===== src/rtl/fp_add_normalizer.sv =====
// Post-ALU normalizer for the single-precision FP adder.
// Takes the raw ALU mantissa and carry and normalizes them, one bit per cycle
// for left shifts. It emits a packed {sign, exp, fraction} with truncation rounding.
module fp_add_normalizer #(
  parameter int MANT_W = 24,
  parameter int EXP_W  = 8
) (
  input  logic                      CLK,
  input  logic                      RST,
  input  logic                      in_valid,
  output logic                      in_ready,
  input  logic [MANT_W-1:0]         in_mant,
  input  logic                      in_carry,
  input  logic [EXP_W-1:0]          in_exp,
  input  logic                      in_sign,
  output logic                      out_valid,
  input  logic                      out_ready,
  output logic [EXP_W+MANT_W-1:0]   out_result,
  output logic                      out_zero,
  output logic                      out_ovf
);

  localparam int FRAC_W = MANT_W - 1;
  localparam int RES_W  = EXP_W + MANT_W;

  localparam logic [EXP_W:0] EXP_MAX = {1'b0, {EXP_W{1'b1}}};
  localparam logic [EXP_W:0] EXP_ONE = {{EXP_W{1'b0}}, 1'b1};

  typedef enum logic [1:0] {IDLE, NORM, DONE} state_t;

  state_t             state_q, state_d;
  logic [MANT_W-1:0]  mant_q, mant_d;
  logic [EXP_W:0]     exp_q, exp_d;
  logic               sign_q, sign_d;
  logic [RES_W-1:0]   result_q, result_d;
  logic               zero_q, zero_d;
  logic               ovf_q, ovf_d;

  // Exponent arithmetic runs one bit wider so the carry increment cannot wrap
  logic [EXP_W:0]     exp_in_ext;
  logic [EXP_W:0]     exp_inc;
  logic [EXP_W-1:0]   in_exp_field;
  logic [EXP_W-1:0]   norm_exp_field;
  logic               norm_shift;

  assign exp_in_ext     = {1'b0, in_exp};
  assign exp_inc        = exp_in_ext + EXP_ONE;
  // A clear hidden bit after normalization means subnormal: exponent field 0
  assign in_exp_field   = in_mant[MANT_W-1] ? in_exp : {EXP_W{1'b0}};
  assign norm_exp_field = mant_q[MANT_W-1] ? exp_q[EXP_W-1:0] : {EXP_W{1'b0}};
  // Keep shifting left while the hidden bit is clear and the exponent is above the floor
  assign norm_shift     = !mant_q[MANT_W-1] && (exp_q > EXP_ONE);

  assign in_ready   = (state_q == IDLE);
  assign out_valid  = (state_q == DONE);
  assign out_result = result_q;
  assign out_zero   = zero_q;
  assign out_ovf    = ovf_q;

  // State and datapath registers; reset aborts any transaction in flight
  always_ff @(posedge CLK or negedge RST) begin
    if (!RST) begin
      state_q  <= IDLE;
      mant_q   <= '0;
      exp_q    <= '0;
      sign_q   <= 1'b0;
      result_q <= '0;
      zero_q   <= 1'b0;
      ovf_q    <= 1'b0;
    end else begin
      state_q  <= state_d;
      mant_q   <= mant_d;
      exp_q    <= exp_d;
      sign_q   <= sign_d;
      result_q <= result_d;
      zero_q   <= zero_d;
      ovf_q    <= ovf_d;
    end
  end

  // Next-state logic: classify on accept, shift in NORM, hold in DONE
  always_comb begin
    state_d  = state_q;
    mant_d   = mant_q;
    exp_d    = exp_q;
    sign_d   = sign_q;
    result_d = result_q;
    zero_d   = zero_q;
    ovf_d    = ovf_q;

    unique case (state_q)
      IDLE: begin
        if (in_valid) begin
          mant_d = in_mant;
          exp_d  = exp_in_ext;
          sign_d = in_sign;
          zero_d = 1'b0;
          ovf_d  = 1'b0;
          if (in_exp == {EXP_W{1'b1}}) begin
            // Inf/NaN operand passes straight through
            result_d = {in_sign, in_exp, in_mant[FRAC_W-1:0]};
            state_d  = DONE;
          end else if (in_carry) begin
            mant_d = {1'b1, in_mant[MANT_W-1:1]};
            exp_d  = exp_inc;
            if (exp_inc == EXP_MAX) begin
              result_d = {in_sign, {EXP_W{1'b1}}, {FRAC_W{1'b0}}};
              ovf_d    = 1'b1;
            end else begin
              result_d = {in_sign, exp_inc[EXP_W-1:0], in_mant[MANT_W-1:1]};
            end
            state_d = DONE;
          end else if (in_mant == '0) begin
            // Exact cancellation always yields +0
            result_d = '0;
            sign_d   = 1'b0;
            zero_d   = 1'b1;
            state_d  = DONE;
          end else if (in_mant[MANT_W-1] || (exp_in_ext <= EXP_ONE)) begin
            result_d = {in_sign, in_exp_field, in_mant[FRAC_W-1:0]};
            state_d  = DONE;
          end else begin
            state_d = NORM;
          end
        end
      end

      NORM: begin
        if (norm_shift) begin
          mant_d = mant_q << 1;
          exp_d  = exp_q - EXP_ONE;
        end else begin
          result_d = {sign_q, norm_exp_field, mant_q[FRAC_W-1:0]};
          state_d  = DONE;
        end
      end

      DONE: begin
        if (out_ready) begin
          zero_d  = 1'b0;
          ovf_d   = 1'b0;
          state_d = IDLE;
        end
      end

      default: state_d = IDLE;
    endcase
  end

endmodule


===== config.mk =====
export PLATFORM = ihp-sg13g2
export DESIGN_NAME = fp_add_normalizer
export DESIGN_NICKNAME = d
export VERILOG_FILES = /design/src/rtl/fp_add_normalizer.sv
export SDC_FILE = /design/constraint.sdc
export NUM_CORES = 1
export LEC_CHECK = 0
export BUFFER_PORTS_ARGS = -buffer_cell sg13g2_buf_2
export CAP_MARGIN = 40
export CORE_ASPECT_RATIO = 1.75
export CORE_MARGIN = 20
export CORE_UTILIZATION = 45
export CTS_CLUSTER_DIAMETER = 150
export DETAILED_ROUTE_END_ITERATION = 8
export GPL_TIMING_DRIVEN = 0
export PLACE_DENSITY_LB_ADDON = 0.25
export SETUP_SLACK_MARGIN = 0.5
export SLEW_MARGIN = 30
export SYNTH_ARGS = -nofsm -noshare
export SYNTH_HDL_FRONTEND = slang
export SYNTH_SLANG_ARGS = --single-unit

===== constraint.sdc =====
create_clock -name CLK -period 1.45 [get_ports CLK]
set_input_delay 0.29 -clock CLK [delete_from_list [all_inputs] [get_ports CLK]]
set_output_delay 0.29 -clock CLK [all_outputs]
set_load 0.02 [all_outputs]

==> metrics.yaml, run 1 <==
timing:
  finalSetupViolCount: 1
  final_hold_viol_count: 0
  slew_viol_final: 0
  drv_fanout: 1
  post-route-min-period_ns: 1.474
  max_slew.worst_pin.slew_ns: 0.2722
  setup_slack_ns: -0.02444
  clock_skew_ns: 0.007960
  rsz0062_at_grt: "yes"
  fin_crit_sh_pct: 101.7
  tns_ns: -0.02444
  slew_headroom_pct: 89.14
  max_freq_mhz: 678.2
power_and_ir_drop:
  switching_power_mw: 3.134
  switching_share_pct: 27.67
  clock_power_share_pct: 21.2
  p_per_area_nw_per_um2: 887.6
  combPwrFrac_pct: 41.2
  vdd_ir_drop_max_v: 0.01283
  p_leak_nw: 495.4
  power.internal_mw: 8.189
  seq_power_share_pct: 37.7
clock_tree:
  cts_root_buf: "buf_8"
  insertion_delay_ns: 0.30
  cts_tree: "done"
  clkSlewWorstSetupHoldPaths_ns: 0.03
  clk_path_buf_depth: 2
  clock_sinks: 70
  htreeDepth: 4
  numCtsBuffers: 17
global_route:
  use_metal2_pct: 26.97
  grt_pass1_wl_mm: 33.33
  metal4_usage_pct: 0.9043
  globalRouteOverflowTotal: 0
  gr-max-usage-layer: "Metal2"
  grt_max_degree: 17
  grt.total_usage_pct: 9.780
  grt_pass1_vias: 4710
  grt_use_metal3_pct: 12.87
  antenna_found_initial: 0
layout:
  nFillCells: 770
  final_util_pct: 69.90
  drive_above_1_share_pct: 37.35
  nets: 761
  design_area_um2: 12760
  antenna_cells: 0
  syn_to_final_growth_pct: 52.42
routing:
  wirelength_mm: 23.25
  first_pass_iters: 5
  avgViaCountPerCell: 6.759
  drc: 0
  drtIter0Drc: 329
  wl_per_cell_um: 31.80
  vias: 4941
  ant_nets: 0
placed_design:
  hpwlAfterDp_mm: 16.12
  place_congestion: 0.5255
  dp_slack_ns: -0.5957
  place_area_um2: 9615
  portBuffers: 66
critical_path:
  cp-start-kind: "register"
  worstPathRequired_ns: 1.61
  cp-end-kind: "register"
  crit_type: "register to register"
  path_max_fanout: 4
  worstPathArrival_ns: 1.63
  cp_common_cell: "buf_1"
  cpPeakStageDelay_ns: 0.18
  path_cells: "buf_8 -> buf_16 -> or4_1 -> a221oi_1 -> o21ai_1 -> buf_1 -> buf_1 -> buf_1 -> buf_1 -> buf_1 -> buf_1 -> buf_1 -> buf_1 -> a22oi_1"
  cp_slowest_cell: "dfrbpq_2"
die:
  coreArea_um2: 18250
  die_y_um: 220.4
  die_width_um: 143.1
  rows: 47
  die_area_um2: 31540
  start_util_pct: 45.86
  n_tap_cell: 0
  ioPinCount: 74
logic_synthesis:
  synth_seq_cells: 70
  yosys_warnings: 1
  syn-cell-area_um2: 8370
  syn_area_per_cell_um2: 15.97
  ys_seq_area_share_pct: 40.97
  synthDistinctLibCells: 31
  syn_nets: 562
  synthCells: 524
status:
  violations: "fanout limit, setup timing"
  status: "finished with violations"
job:
  drv_cap: 0
min_path:
  holdCritPathClass: "primary input to register"
[cells in the mapped netlist (all sizes together)]
cell,number,share of area [%]
a21o,30,4.6
nor4,10,1.3
nand2b,7,0.76
nor2b,5,0.54
nand4,6,0.78
mux2,60,13
nand3b,1,0.15
and4,2,0.35
and3,3,0.46
nand2,71,6.2
buf,49,8.7
xor2,1,0.17
or4,2,0.35
xnor2,4,0.69
a22oi,9,1.2
o21ai,21,2.3
a21oi,39,4.3
a221oi,4,0.69
nand3,7,0.76
inv,8,0.52
and2,5,0.54
nor2,56,4.9
or2,3,0.33
dfrbpq,70,41
nor3,51,5.6
[kinds of logic (layout without fill, tap and decap cells)]
logic type | after synthesis | count (layout) | share of synthesized area (%)
flops | 70 | 70 | 40.97
mux | 60 | 60 | 13.01
buf+inv | 57 | 264 | 9.235
xor+xnor | 5 | 5 | 0.8671
compound gates | 103 | 103 | 12.98
simple gates | 229 | 229 | 22.94
[final timing paths]
kind | slack [ns] | depth (start not counted) | endpoint | from
worst max-delay path | -0.02 | 14 | state_q[0]$_DFFE_PN0P_ | state_q[0]$_DFFE_PN0P_
worst min-delay path | 0.22 | 3 | state_q[1]$_DFFE_PN0P_ | out_ready
worst max register to register | -0.02 | 14 | state_q[0]$_DFFE_PN0P_ | state_q[0]$_DFFE_PN0P_
worst min register to register | 0.30 | 2 | out_ovf$_DFFE_PN0P_ | out_ovf$_DFFE_PN0P_
max in group asynchronous | 0.56 | 4 | exp_q[7]$_DFFE_PN0P_ | RST
min in group asynchronous | 0.38 | 2 | out_result[30]$_DFFE_PN0P_ | RST
[power by group through the flow]
stage               Clock [mW]  Combinational [mW]  Sequential [mW]
floorplan                    0                1.81             4.36
global placement             0                2.84             4.20
detailed placement           0                3.01             4.22
CTS                       2.41                4.11             4.23
global route              2.51                4.94             4.33
finish                    2.40                4.66             4.26
[sequential cells by signal (all words and copies together) (netlist names)]
register	count
out_result	32
sign_q	1
mant_q	24
out_zero	1
out_ovf	1
exp_q	9
state_q	2
[placed cells by master, fill, tap and decap left out, drive strengths merged]
cell / n
nand3: 7
nand3b: 1
o21ai: 21
nor2: 56
nand2b: 7
nor4: 10
xnor2: 4
a22oi: 9
nand4: 6
or4: 2
and3: 3
nor3: 51
nand2: 71
a21oi: 39
buf: 246
nor2b: 5
and2: 5
xor2: 1
or2: 3
a221oi: 4
inv: 18
a21o: 30
and4: 2
mux2: 60
dfrbpq: 70
[area by class of cell]
| type | count | area [µm²] | share of cell area, % |
|---|---|---|---|
| plain buffers | 49 | 1196 | 9.373 |
| clock buffers | 17 | 749.3 | 5.874 |
| clock inverters | 10 | 54.43 | 0.4267 |
| inverters | 8 | 43.55 | 0.3413 |
| multi-input cells | 397 | 4614 | 36.17 |
| flip-flops and latches | 70 | 3442 | 26.98 |
| repair buffers | 180 | 2658 | 20.84 |
[stage by stage]
| step | power (mW) | std cells | hold slack (ns) |
|---|---|---|---|
| after detailed placement | 7.234 | 638 | 0.2777 |
| after CTS | 10.75 | 711 | 0.1982 |
| after global routing | 11.77 | 731 | 0.2028 |
| final | 11.32 | 731 | 0.2184 |
| after global placement | 7.043 | 590 | 0.2717 |
| after floorplan | 6.173 | 524 | 0.2575 |
[per-layer routing]
layer | routed length (µm) | vias up
Metal2 | 12440 | 2309
Metal1 | - | 2301
Metal3 | 8510 | 329
Metal5 | 2 | -
Metal4 | 2291 | 2
[what timing repair did]
item	in CTS	in global routing
hold buffers	0	0
pin swaps	34	32
cloned	0	0
gates resized for setup	174	72
endpoints found under the setup margin	80	80
setup buffers	46	20
[worst max-delay path, delay by kind of cell, from the launching register on]
kind,cells,cell delay (ns)
and+or+nand+nor,1,0.15
DFF,1,0.18
AOI/OAI and AO/OA,3,0.32
buffers and inverters,10,0.67
Power figures use the tool's default switching activity.
==> run 2: changes to the inputs <==
Settings changed: CORE_UTILIZATION 45 to 53.
Clock period 1.45 ns to 1.3 ns, I/O delays scaled along.
==> run 2 against run 1 <==
  * The run still ends with fanout limit, setup timing unresolved
  * Sequential share of layout area shrank 0.99 points
  * Total power grew 25%
  * Combinational power grew 35%
  * Critical path type unchanged
  * Sequential power grew 18%
  * Maximum frequency shrank 7.2%
==> metrics.yaml, run 2 (synthesized netlist as in run 1, its figures left out) <==
clock_tree:
  cts_root_buf: "buf_8"  # unchanged
  insertion_delay_ns: 0.31  # was 0.30 ns
  htreeDepth: 4  # unchanged
  clock_sinks: 70  # unchanged
  numCtsBuffers: 17  # unchanged
  clk_path_buf_depth: 2  # unchanged
  cts_tree: "done"  # unchanged
  clkSlewWorstSetupHoldPaths_ns: 0.03  # about the same
die:
  n_tap_cell: 0  # unchanged
  start_util_pct: 54.46  # was 45.86%
  die_y_um: 206.2  # was 220.4 µm
  die_area_um2: 27840  # was 31,540 µm²
  ioPinCount: 74  # unchanged
  coreArea_um2: 15370  # was 18,250 µm²
  rows: 43  # was 47
  die_width_um: 135.0  # was 143.1 µm
layout:
  largest_reg_flops: 32  # unchanged
  nFillCells: 396  # was 770
  final_common_cell: "buf_8"  # was buf_2
  design_area_um2: 13470  # was 12,760 µm²
  syn_to_final_growth_pct: 60.89  # was 52.42%
  layout_common_cells: "buf_8 (85), buf_1 (79), nand2_1 (67), mux2_1 (60), buf_2 (52)"  # was buf_2 (82), nand2_1 (67), dfrbpq_1 (63), mux2_1 (60), buf_1 (55)
  antenna_cells: 0  # unchanged
  nets: 781  # was 761
  final_cells: 756  # was 731
  final_util_pct: 87.62  # was 69.90%
  drive_above_1_share_pct: 42.06  # was 37.35%
timing:
  drv_fanout: 1  # unchanged
  slew_viol_final: 0  # unchanged
  slew_headroom_pct: 89.06  # was 89.14%
  clock_skew_ns: 0.007266  # was 0.007960 ns
  final_hold_viol_count: 0  # unchanged
  max_slew.worst_pin.slew_ns: 0.2743  # was 0.2722 ns
  finalSetupViolCount: 68  # was 1
  rsz0062_at_grt: "yes"  # unchanged
  holdWs_ns: 0.1934  # was 0.2184 ns
  post-route-min-period_ns: 1.589  # was 1.474 ns
  max_freq_mhz: 629.4  # was 678.2 MHz
  fin_crit_sh_pct: 122.2  # was 101.7%
  setup_slack_ns: -0.2889  # was -0.02444 ns
routing:
  first_pass_iters: 5  # unchanged
  wl_per_cell_um: 37.60  # was 31.80 µm
  wirelength_metal2_mm: 14.17  # was 12.44 mm
  routed.top_layer: "Metal5"  # unchanged
  drtIter0Drc: 657  # was 329
  route.metal4.wl_mm: 4.718  # was 2.291 mm
  avgViaCountPerCell: 7.316  # was 6.759
  drc: 0  # unchanged
  ant_nets: 0  # unchanged
  wirelength_mm: 28.42  # was 23.25 mm
  vias: 5531  # was 4,941
  wl_metal3_mm: 9.408  # was 8.510 mm
critical_path:
  worstPathRequired_ns: 1.46  # was 1.61 ns
  worstPathArrival_ns: 1.75  # was 1.63 ns
  crit_type: "register to register"  # unchanged
  cp-start-kind: "register"  # unchanged
  cp-end-kind: "register"  # unchanged
  path_max_fanout: 3  # was 4
placed_design:
  dp_cells: 636  # was 638
  place_area_um2: 9629  # was 9615 µm²
  place_congestion: 0.5239  # was 0.5255
  hpwlAfterDp_mm: 15.78  # was 16.12 mm
  portBuffers: 66  # unchanged
global_route:
  grt_max_degree: 17  # unchanged
  globalRouteOverflowTotal: 0  # unchanged
  antenna_found_initial: 0  # unchanged
  grt_pass1_vias: 4961  # was 4,710
  grt_pass1_wl_mm: 37.23  # was 33.33 mm
  grt.total_usage_pct: 12.61  # was 9.780%
power_and_ir_drop:
  p_per_area_nw_per_um2: 1049  # was 887.6 nW/µm²
  vdd_ir_drop_max_v: 0.009869  # was 0.01283 V
  p_leak_nw: 310.3  # was 495.4 nW
min_path:
  holdCritPathClass: "primary input to register"  # unchanged
job:
  drv_cap: 0  # unchanged
status:
  status: "finished with violations"  # unchanged
  violations: "fanout limit, setup timing"  # unchanged
run 2: cell count changes in the layout (fill, tap and decap cells not counted), sizes merged:
cell  delta
buf     +25
run 2: what timing repair did:
item / CTS / global route
pin swaps: 40 / 9
endpoints found under the hold margin: 0 / 0
resized for setup: 277 / 45
hold buffers: 0 / 0
setup endpoints to repair: 130 / 129
setup buffers: 67 / 21
run 2: power breakdown:
| group | internal [mW] | total, mW | switching [mW] |
|---|---|---|---|
| Clock | 1.91 | 2.79 | 0.877 |
| Combinational | 3.77 | 6.31 | 2.54 |
| Sequential | 4.38 | 5.03 | 0.651 |
| Total | 10.1 | 14.1 | 4.07 |
run 2: cell type report:
cell class | instances | area, µm² | area share (%)
buffer | 49 | 1250 | 9.283
clock buffer | 22 | 785.6 | 5.834
clock inverter | 10 | 54.43 | 0.4042
inverter | 8 | 43.55 | 0.3234
multi-input combinational | 397 | 4663 | 34.63
sequential | 70 | 3500 | 25.99
timing repair buffer | 200 | 3170 | 23.54
run 2: routing by layer:
layer / global-route usage, % / vias to the layer above
Metal3: 14.79 / 563
Metal2: 35.38 / 2603
Metal5: 0 / -
Metal1: - / 2349
Metal4: 3.075 / 16
run 2: critical path, cell delays in order, from the launching register on:
cell and delay, ns:
dfrbpq_2 0.19, buf_8 0.08, buf_16 0.07, or4_1 0.15, a221oi_1 0.14, o21ai_1 0.14, buf_1 0.11, buf_1 0.07
buf_1 0.07, buf_1 0.07, buf_1 0.07, buf_1 0.06, buf_1 0.06, buf_1 0.07, a22oi_1 0.10
run 2: stage by stage:
| stage | TNS, ns | setup WS [ns] | power, mW |
|---|---|---|---|
| 2_1_floorplan | 0 | 0.03454 | 6.919 |
| 3_3_place_gp | -19.03 | -0.4338 | 7.849 |
| 3_5_place_dp | -33.07 | -0.7111 | 8.089 |
| 4_1_cts | -0.6794 | -0.08072 | 13.24 |
| 5_1_grt | -10.81 | -0.3064 | 14.54 |
| 6_report | -8.474 | -0.2889 | 14.12 |
run 2: final timing paths:
| check | start | to | slack (ns) | cells past startpoint |
|---|---|---|---|---|
| max | state_q[0]$_DFFE_PN0P_ | state_q[0]$_DFFE_PN0P_ | -0.29 | 14 |
| max in group asynchronous | RST | out_result[23]$_DFFE_PN0P_ | 0.55 | 4 |
| min in group asynchronous | RST | out_result[18]$_DFFE_PN0P_ | 0.39 | 2 |
| min | out_ready | state_q[1]$_DFFE_PN0P_ | 0.19 | 3 |
| min reg2reg | exp_q[8]$_DFFE_PN0P_ | exp_q[8]$_DFFE_PN0P_ | 0.30 | 2 |
| max reg2reg | state_q[0]$_DFFE_PN0P_ | state_q[0]$_DFFE_PN0P_ | -0.29 | 14 |
==> run 3: changes to the inputs <==
Settings changed: CTS_BUF_LIST set to sg13g2_buf_8 sg13g2_buf_16, CTS_CLUSTER_SIZE set to 8, RECOVER_POWER set to 100.
==> run 3 against run 2 <==
  * The flow still finishes with violations (fanout limit, setup timing)
  * Total power fell by 1.7%
  * Setup slack improved by 0.019 ns
  * Non-clock buffer count unchanged
  * Die area unchanged
  * Utilization decreased by 1.7 points
  * Wire length about the same
  * Global-route usage grew 0.36 points
  * Sequential share of layout area hardly changed
  * Clock skew increased by 0.0024 ns
  * Critical path type unchanged
  * Highest routed layer unchanged
==> metrics.yaml, run 3 (synthesized netlist as in run 1, its figures left out) <==
layout:
  largest_reg_flops: 32  # unchanged
  final_common_cell: "buf_1"  # was buf_8
  layout_common_cells: "buf_1 (84), buf_8 (78), nand2_1 (68), dfrbpq_1 (64), mux2_1 (59)"  # was buf_8 (85), buf_1 (79), nand2_1 (67), mux2_1 (60), buf_2 (52)
  syn_to_final_growth_pct: 57.86  # was 60.89%
  antenna_cells: 0  # unchanged
  nFillCells: 455  # was 396
  final_util_pct: 85.96  # was 87.62%
  design_area_um2: 13210  # was 13,470 µm²
  drive_above_1_share_pct: 34.92  # was 42.06%
  nets: 781  # unchanged
routing:
  vias: 5464  # was 5,531
  wirelength_mm: 28.42  # about the same
  drtIter0Drc: 637  # was 657
  avgViaCountPerCell: 7.228  # was 7.316
  ant_nets: 0  # unchanged
  first_pass_iters: 6  # was 5
  wl_per_cell_um: 37.59  # was 37.60 µm
  drc: 0  # unchanged
global_route:
  antenna_found_initial: 0  # unchanged
  grt_pass1_wl_mm: 38.07  # was 37.23 mm
  grt_pass1_vias: 5015  # was 4,961
  grt_max_degree: 17  # unchanged
  grt.total_usage_pct: 12.98  # was 12.61%
  globalRouteOverflowTotal: 0  # unchanged
timing:
  tns_ns: -8.916  # was -8.474 ns
  finalSetupViolCount: 67  # was 68
  clock_skew_ns: 0.009624  # was 0.007266 ns
  slew_headroom_pct: 87.90  # was 89.06%
  rsz0062_at_grt: "yes"  # unchanged
  final_hold_viol_count: 0  # unchanged
  max_freq_mhz: 636.8  # was 629.4 MHz
  slew_viol_final: 0  # unchanged
  max_slew.worst_pin.slew_ns: 0.3034  # was 0.2743 ns
  post-route-min-period_ns: 1.570  # was 1.589 ns
  drv_fanout: 1  # unchanged
  fin_crit_sh_pct: 120.8  # was 122.2%
  setup_slack_ns: -0.2703  # was -0.2889 ns
clock_tree:
  cts_hold_buf: 0  # unchanged
  numCtsBuffers: 17  # unchanged
  clk_path_buf_depth: 2  # unchanged
  clkSlewWorstSetupHoldPaths_ns: 0.03  # about the same
  insertion_delay_ns: 0.30  # was 0.31 ns
  htreeDepth: 4  # unchanged
  cts_tree: "done"  # unchanged
  cts_root_buf: "buf_8"  # unchanged
  clock_sinks: 70  # unchanged
status:
  status: "finished with violations"  # unchanged
  violations: "fanout limit, setup timing"  # unchanged
die:
  die_width_um: 135.0  # unchanged
  die_y_um: 206.2  # unchanged
  n_tap_cell: 0  # unchanged
  coreArea_um2: 15370  # unchanged
  start_util_pct: 54.46  # unchanged
  ioPinCount: 74  # unchanged
  die_area_um2: 27840  # unchanged
  rows: 43  # unchanged
job:
  drv_cap: 0  # unchanged
critical_path:
  reg2reg_setup_slack_ns: -0.27  # was -0.29 ns
  worstPathRequired_ns: 1.47  # was 1.46 ns
  worstPathArrival_ns: 1.74  # was 1.75 ns
  critPathTopFamily: "buffers and inverters"  # unchanged
  worst-r2r-cell-count: 14  # unchanged
  cpPeakStageDelay_ns: 0.19  # about the same
  crit_buf_inv: 10  # unchanged
  cp-start-kind: "register"  # unchanged
  worst-path-stages: 14  # unchanged
  cp_slowest_cell: "dfrbpq_2"  # unchanged
  path_max_fanout: 4  # was 3
  crit_type: "register to register"  # unchanged
  path_cells: "buf_8 -> buf_16 -> or4_1 -> a221oi_1 -> o21ai_1 -> buf_1 -> buf_1 -> buf_1 -> buf_1 -> buf_1 -> buf_1 -> buf_1 -> buf_1 -> a22oi_1"  # unchanged
  cp-end-kind: "register"  # unchanged
  cp_common_cell: "buf_1"  # unchanged
min_path:
  holdCritPathClass: "primary input to register"  # unchanged
  hold_depth: 3  # unchanged
power_and_ir_drop:
  design_power_total_mw: 13.88  # was 14.12 mW
  vdd_ir_drop_max_v: 0.01788  # was 0.009869 V
  p_per_area_nw_per_um2: 1050  # was 1049 nW/µm²
  p_leak_nw: 312.0  # was 310.3 nW
placed_design:
  portBuffers: 66  # unchanged
  hpwlAfterDp_mm: 15.78  # unchanged
  place_congestion: 0.5239  # unchanged
  place_area_um2: 9629  # unchanged
-- run 3: cell count changes in the layout (fill, tap and decap cells not counted), sizes merged --
cell / delta
buf: -5
inv: +5
-- run 3: worst register-to-register path, delay by kind of cell (launching register included) --
kind | cells | stage delay (ns)
AO/OA/AOI/OAI | 3 | 0.33
buffers and inverters | 10 | 0.77
AND/OR/NAND/NOR | 1 | 0.16
flip-flops | 1 | 0.19
-- run 3: what timing repair did --
item,CTS,global route
pin swaps,41,11
setup endpoints to repair,130,126
gates resized for setup,272,28
gates cloned,0,0
setup buffers,65,23
-- run 3: layout make-up --
class                   count  area [µm²]  share of cell area [%]
multi-input cells         397        4614                   34.92
flip-flops and latches     70        3440                   26.04
repair buffers            200        3079                   23.30
plain buffers              49        1205                   9.118
clock buffers              17       749.3                   5.672
clock inverters            15       81.65                  0.6180
inverters                   8       43.55                  0.3296
-- run 3: metrics by stage --
| step | setup slack [ns] | std cells | hold slack, ns |
|---|---|---|---|
| 6_report | -0.2703 | 756 | 0.1874 |
| 5_1_grt | -0.3227 | 756 | 0.1919 |
| 4_1_cts | -0.08072 | 733 | 0.1548 |
| 3_5_place_dp | -0.7111 | 636 | 0.2747 |
| 3_3_place_gp | -0.4338 | 590 | 0.2715 |
| 2_1_floorplan | 0.03454 | 524 | 0.2575 |
-- run 3: final timing paths --
| kind | from | to |
|---|---|---|
| worst max register to register | state_q[0]$_DFFE_PN0P_ | state_q[0]$_DFFE_PN0P_ |
| worst max-delay path | state_q[0]$_DFFE_PN0P_ | state_q[0]$_DFFE_PN0P_ |
| worst min register to register | exp_q[8]$_DFFE_PN0P_ | exp_q[8]$_DFFE_PN0P_ |
| max in group asynchronous | RST | out_result[23]$_DFFE_PN0P_ |
| min in group asynchronous | RST | out_result[24]$_DFFE_PN0P_ |
| worst min-delay path | out_ready | state_q[1]$_DFFE_PN0P_ |
-- run 3: power by group --
part           internal, mW  total, mW  switching, mW
combinational          3.67       6.21           2.54
clock                  1.88       2.76          0.883
sequential             4.29       4.91          0.623
-- run 3: routing by layer --
| layer | wire length, µm | part of all wire (%) | global-route usage (%) |
|---|---|---|---|
| Metal2 | 13900 | 49 | 35.99 |
| Metal3 | 9415 | 33 | 14.41 |
| Metal4 | 5001 | 18 | 4.620 |
| Metal5 | 104 | 0.37 | 0 |
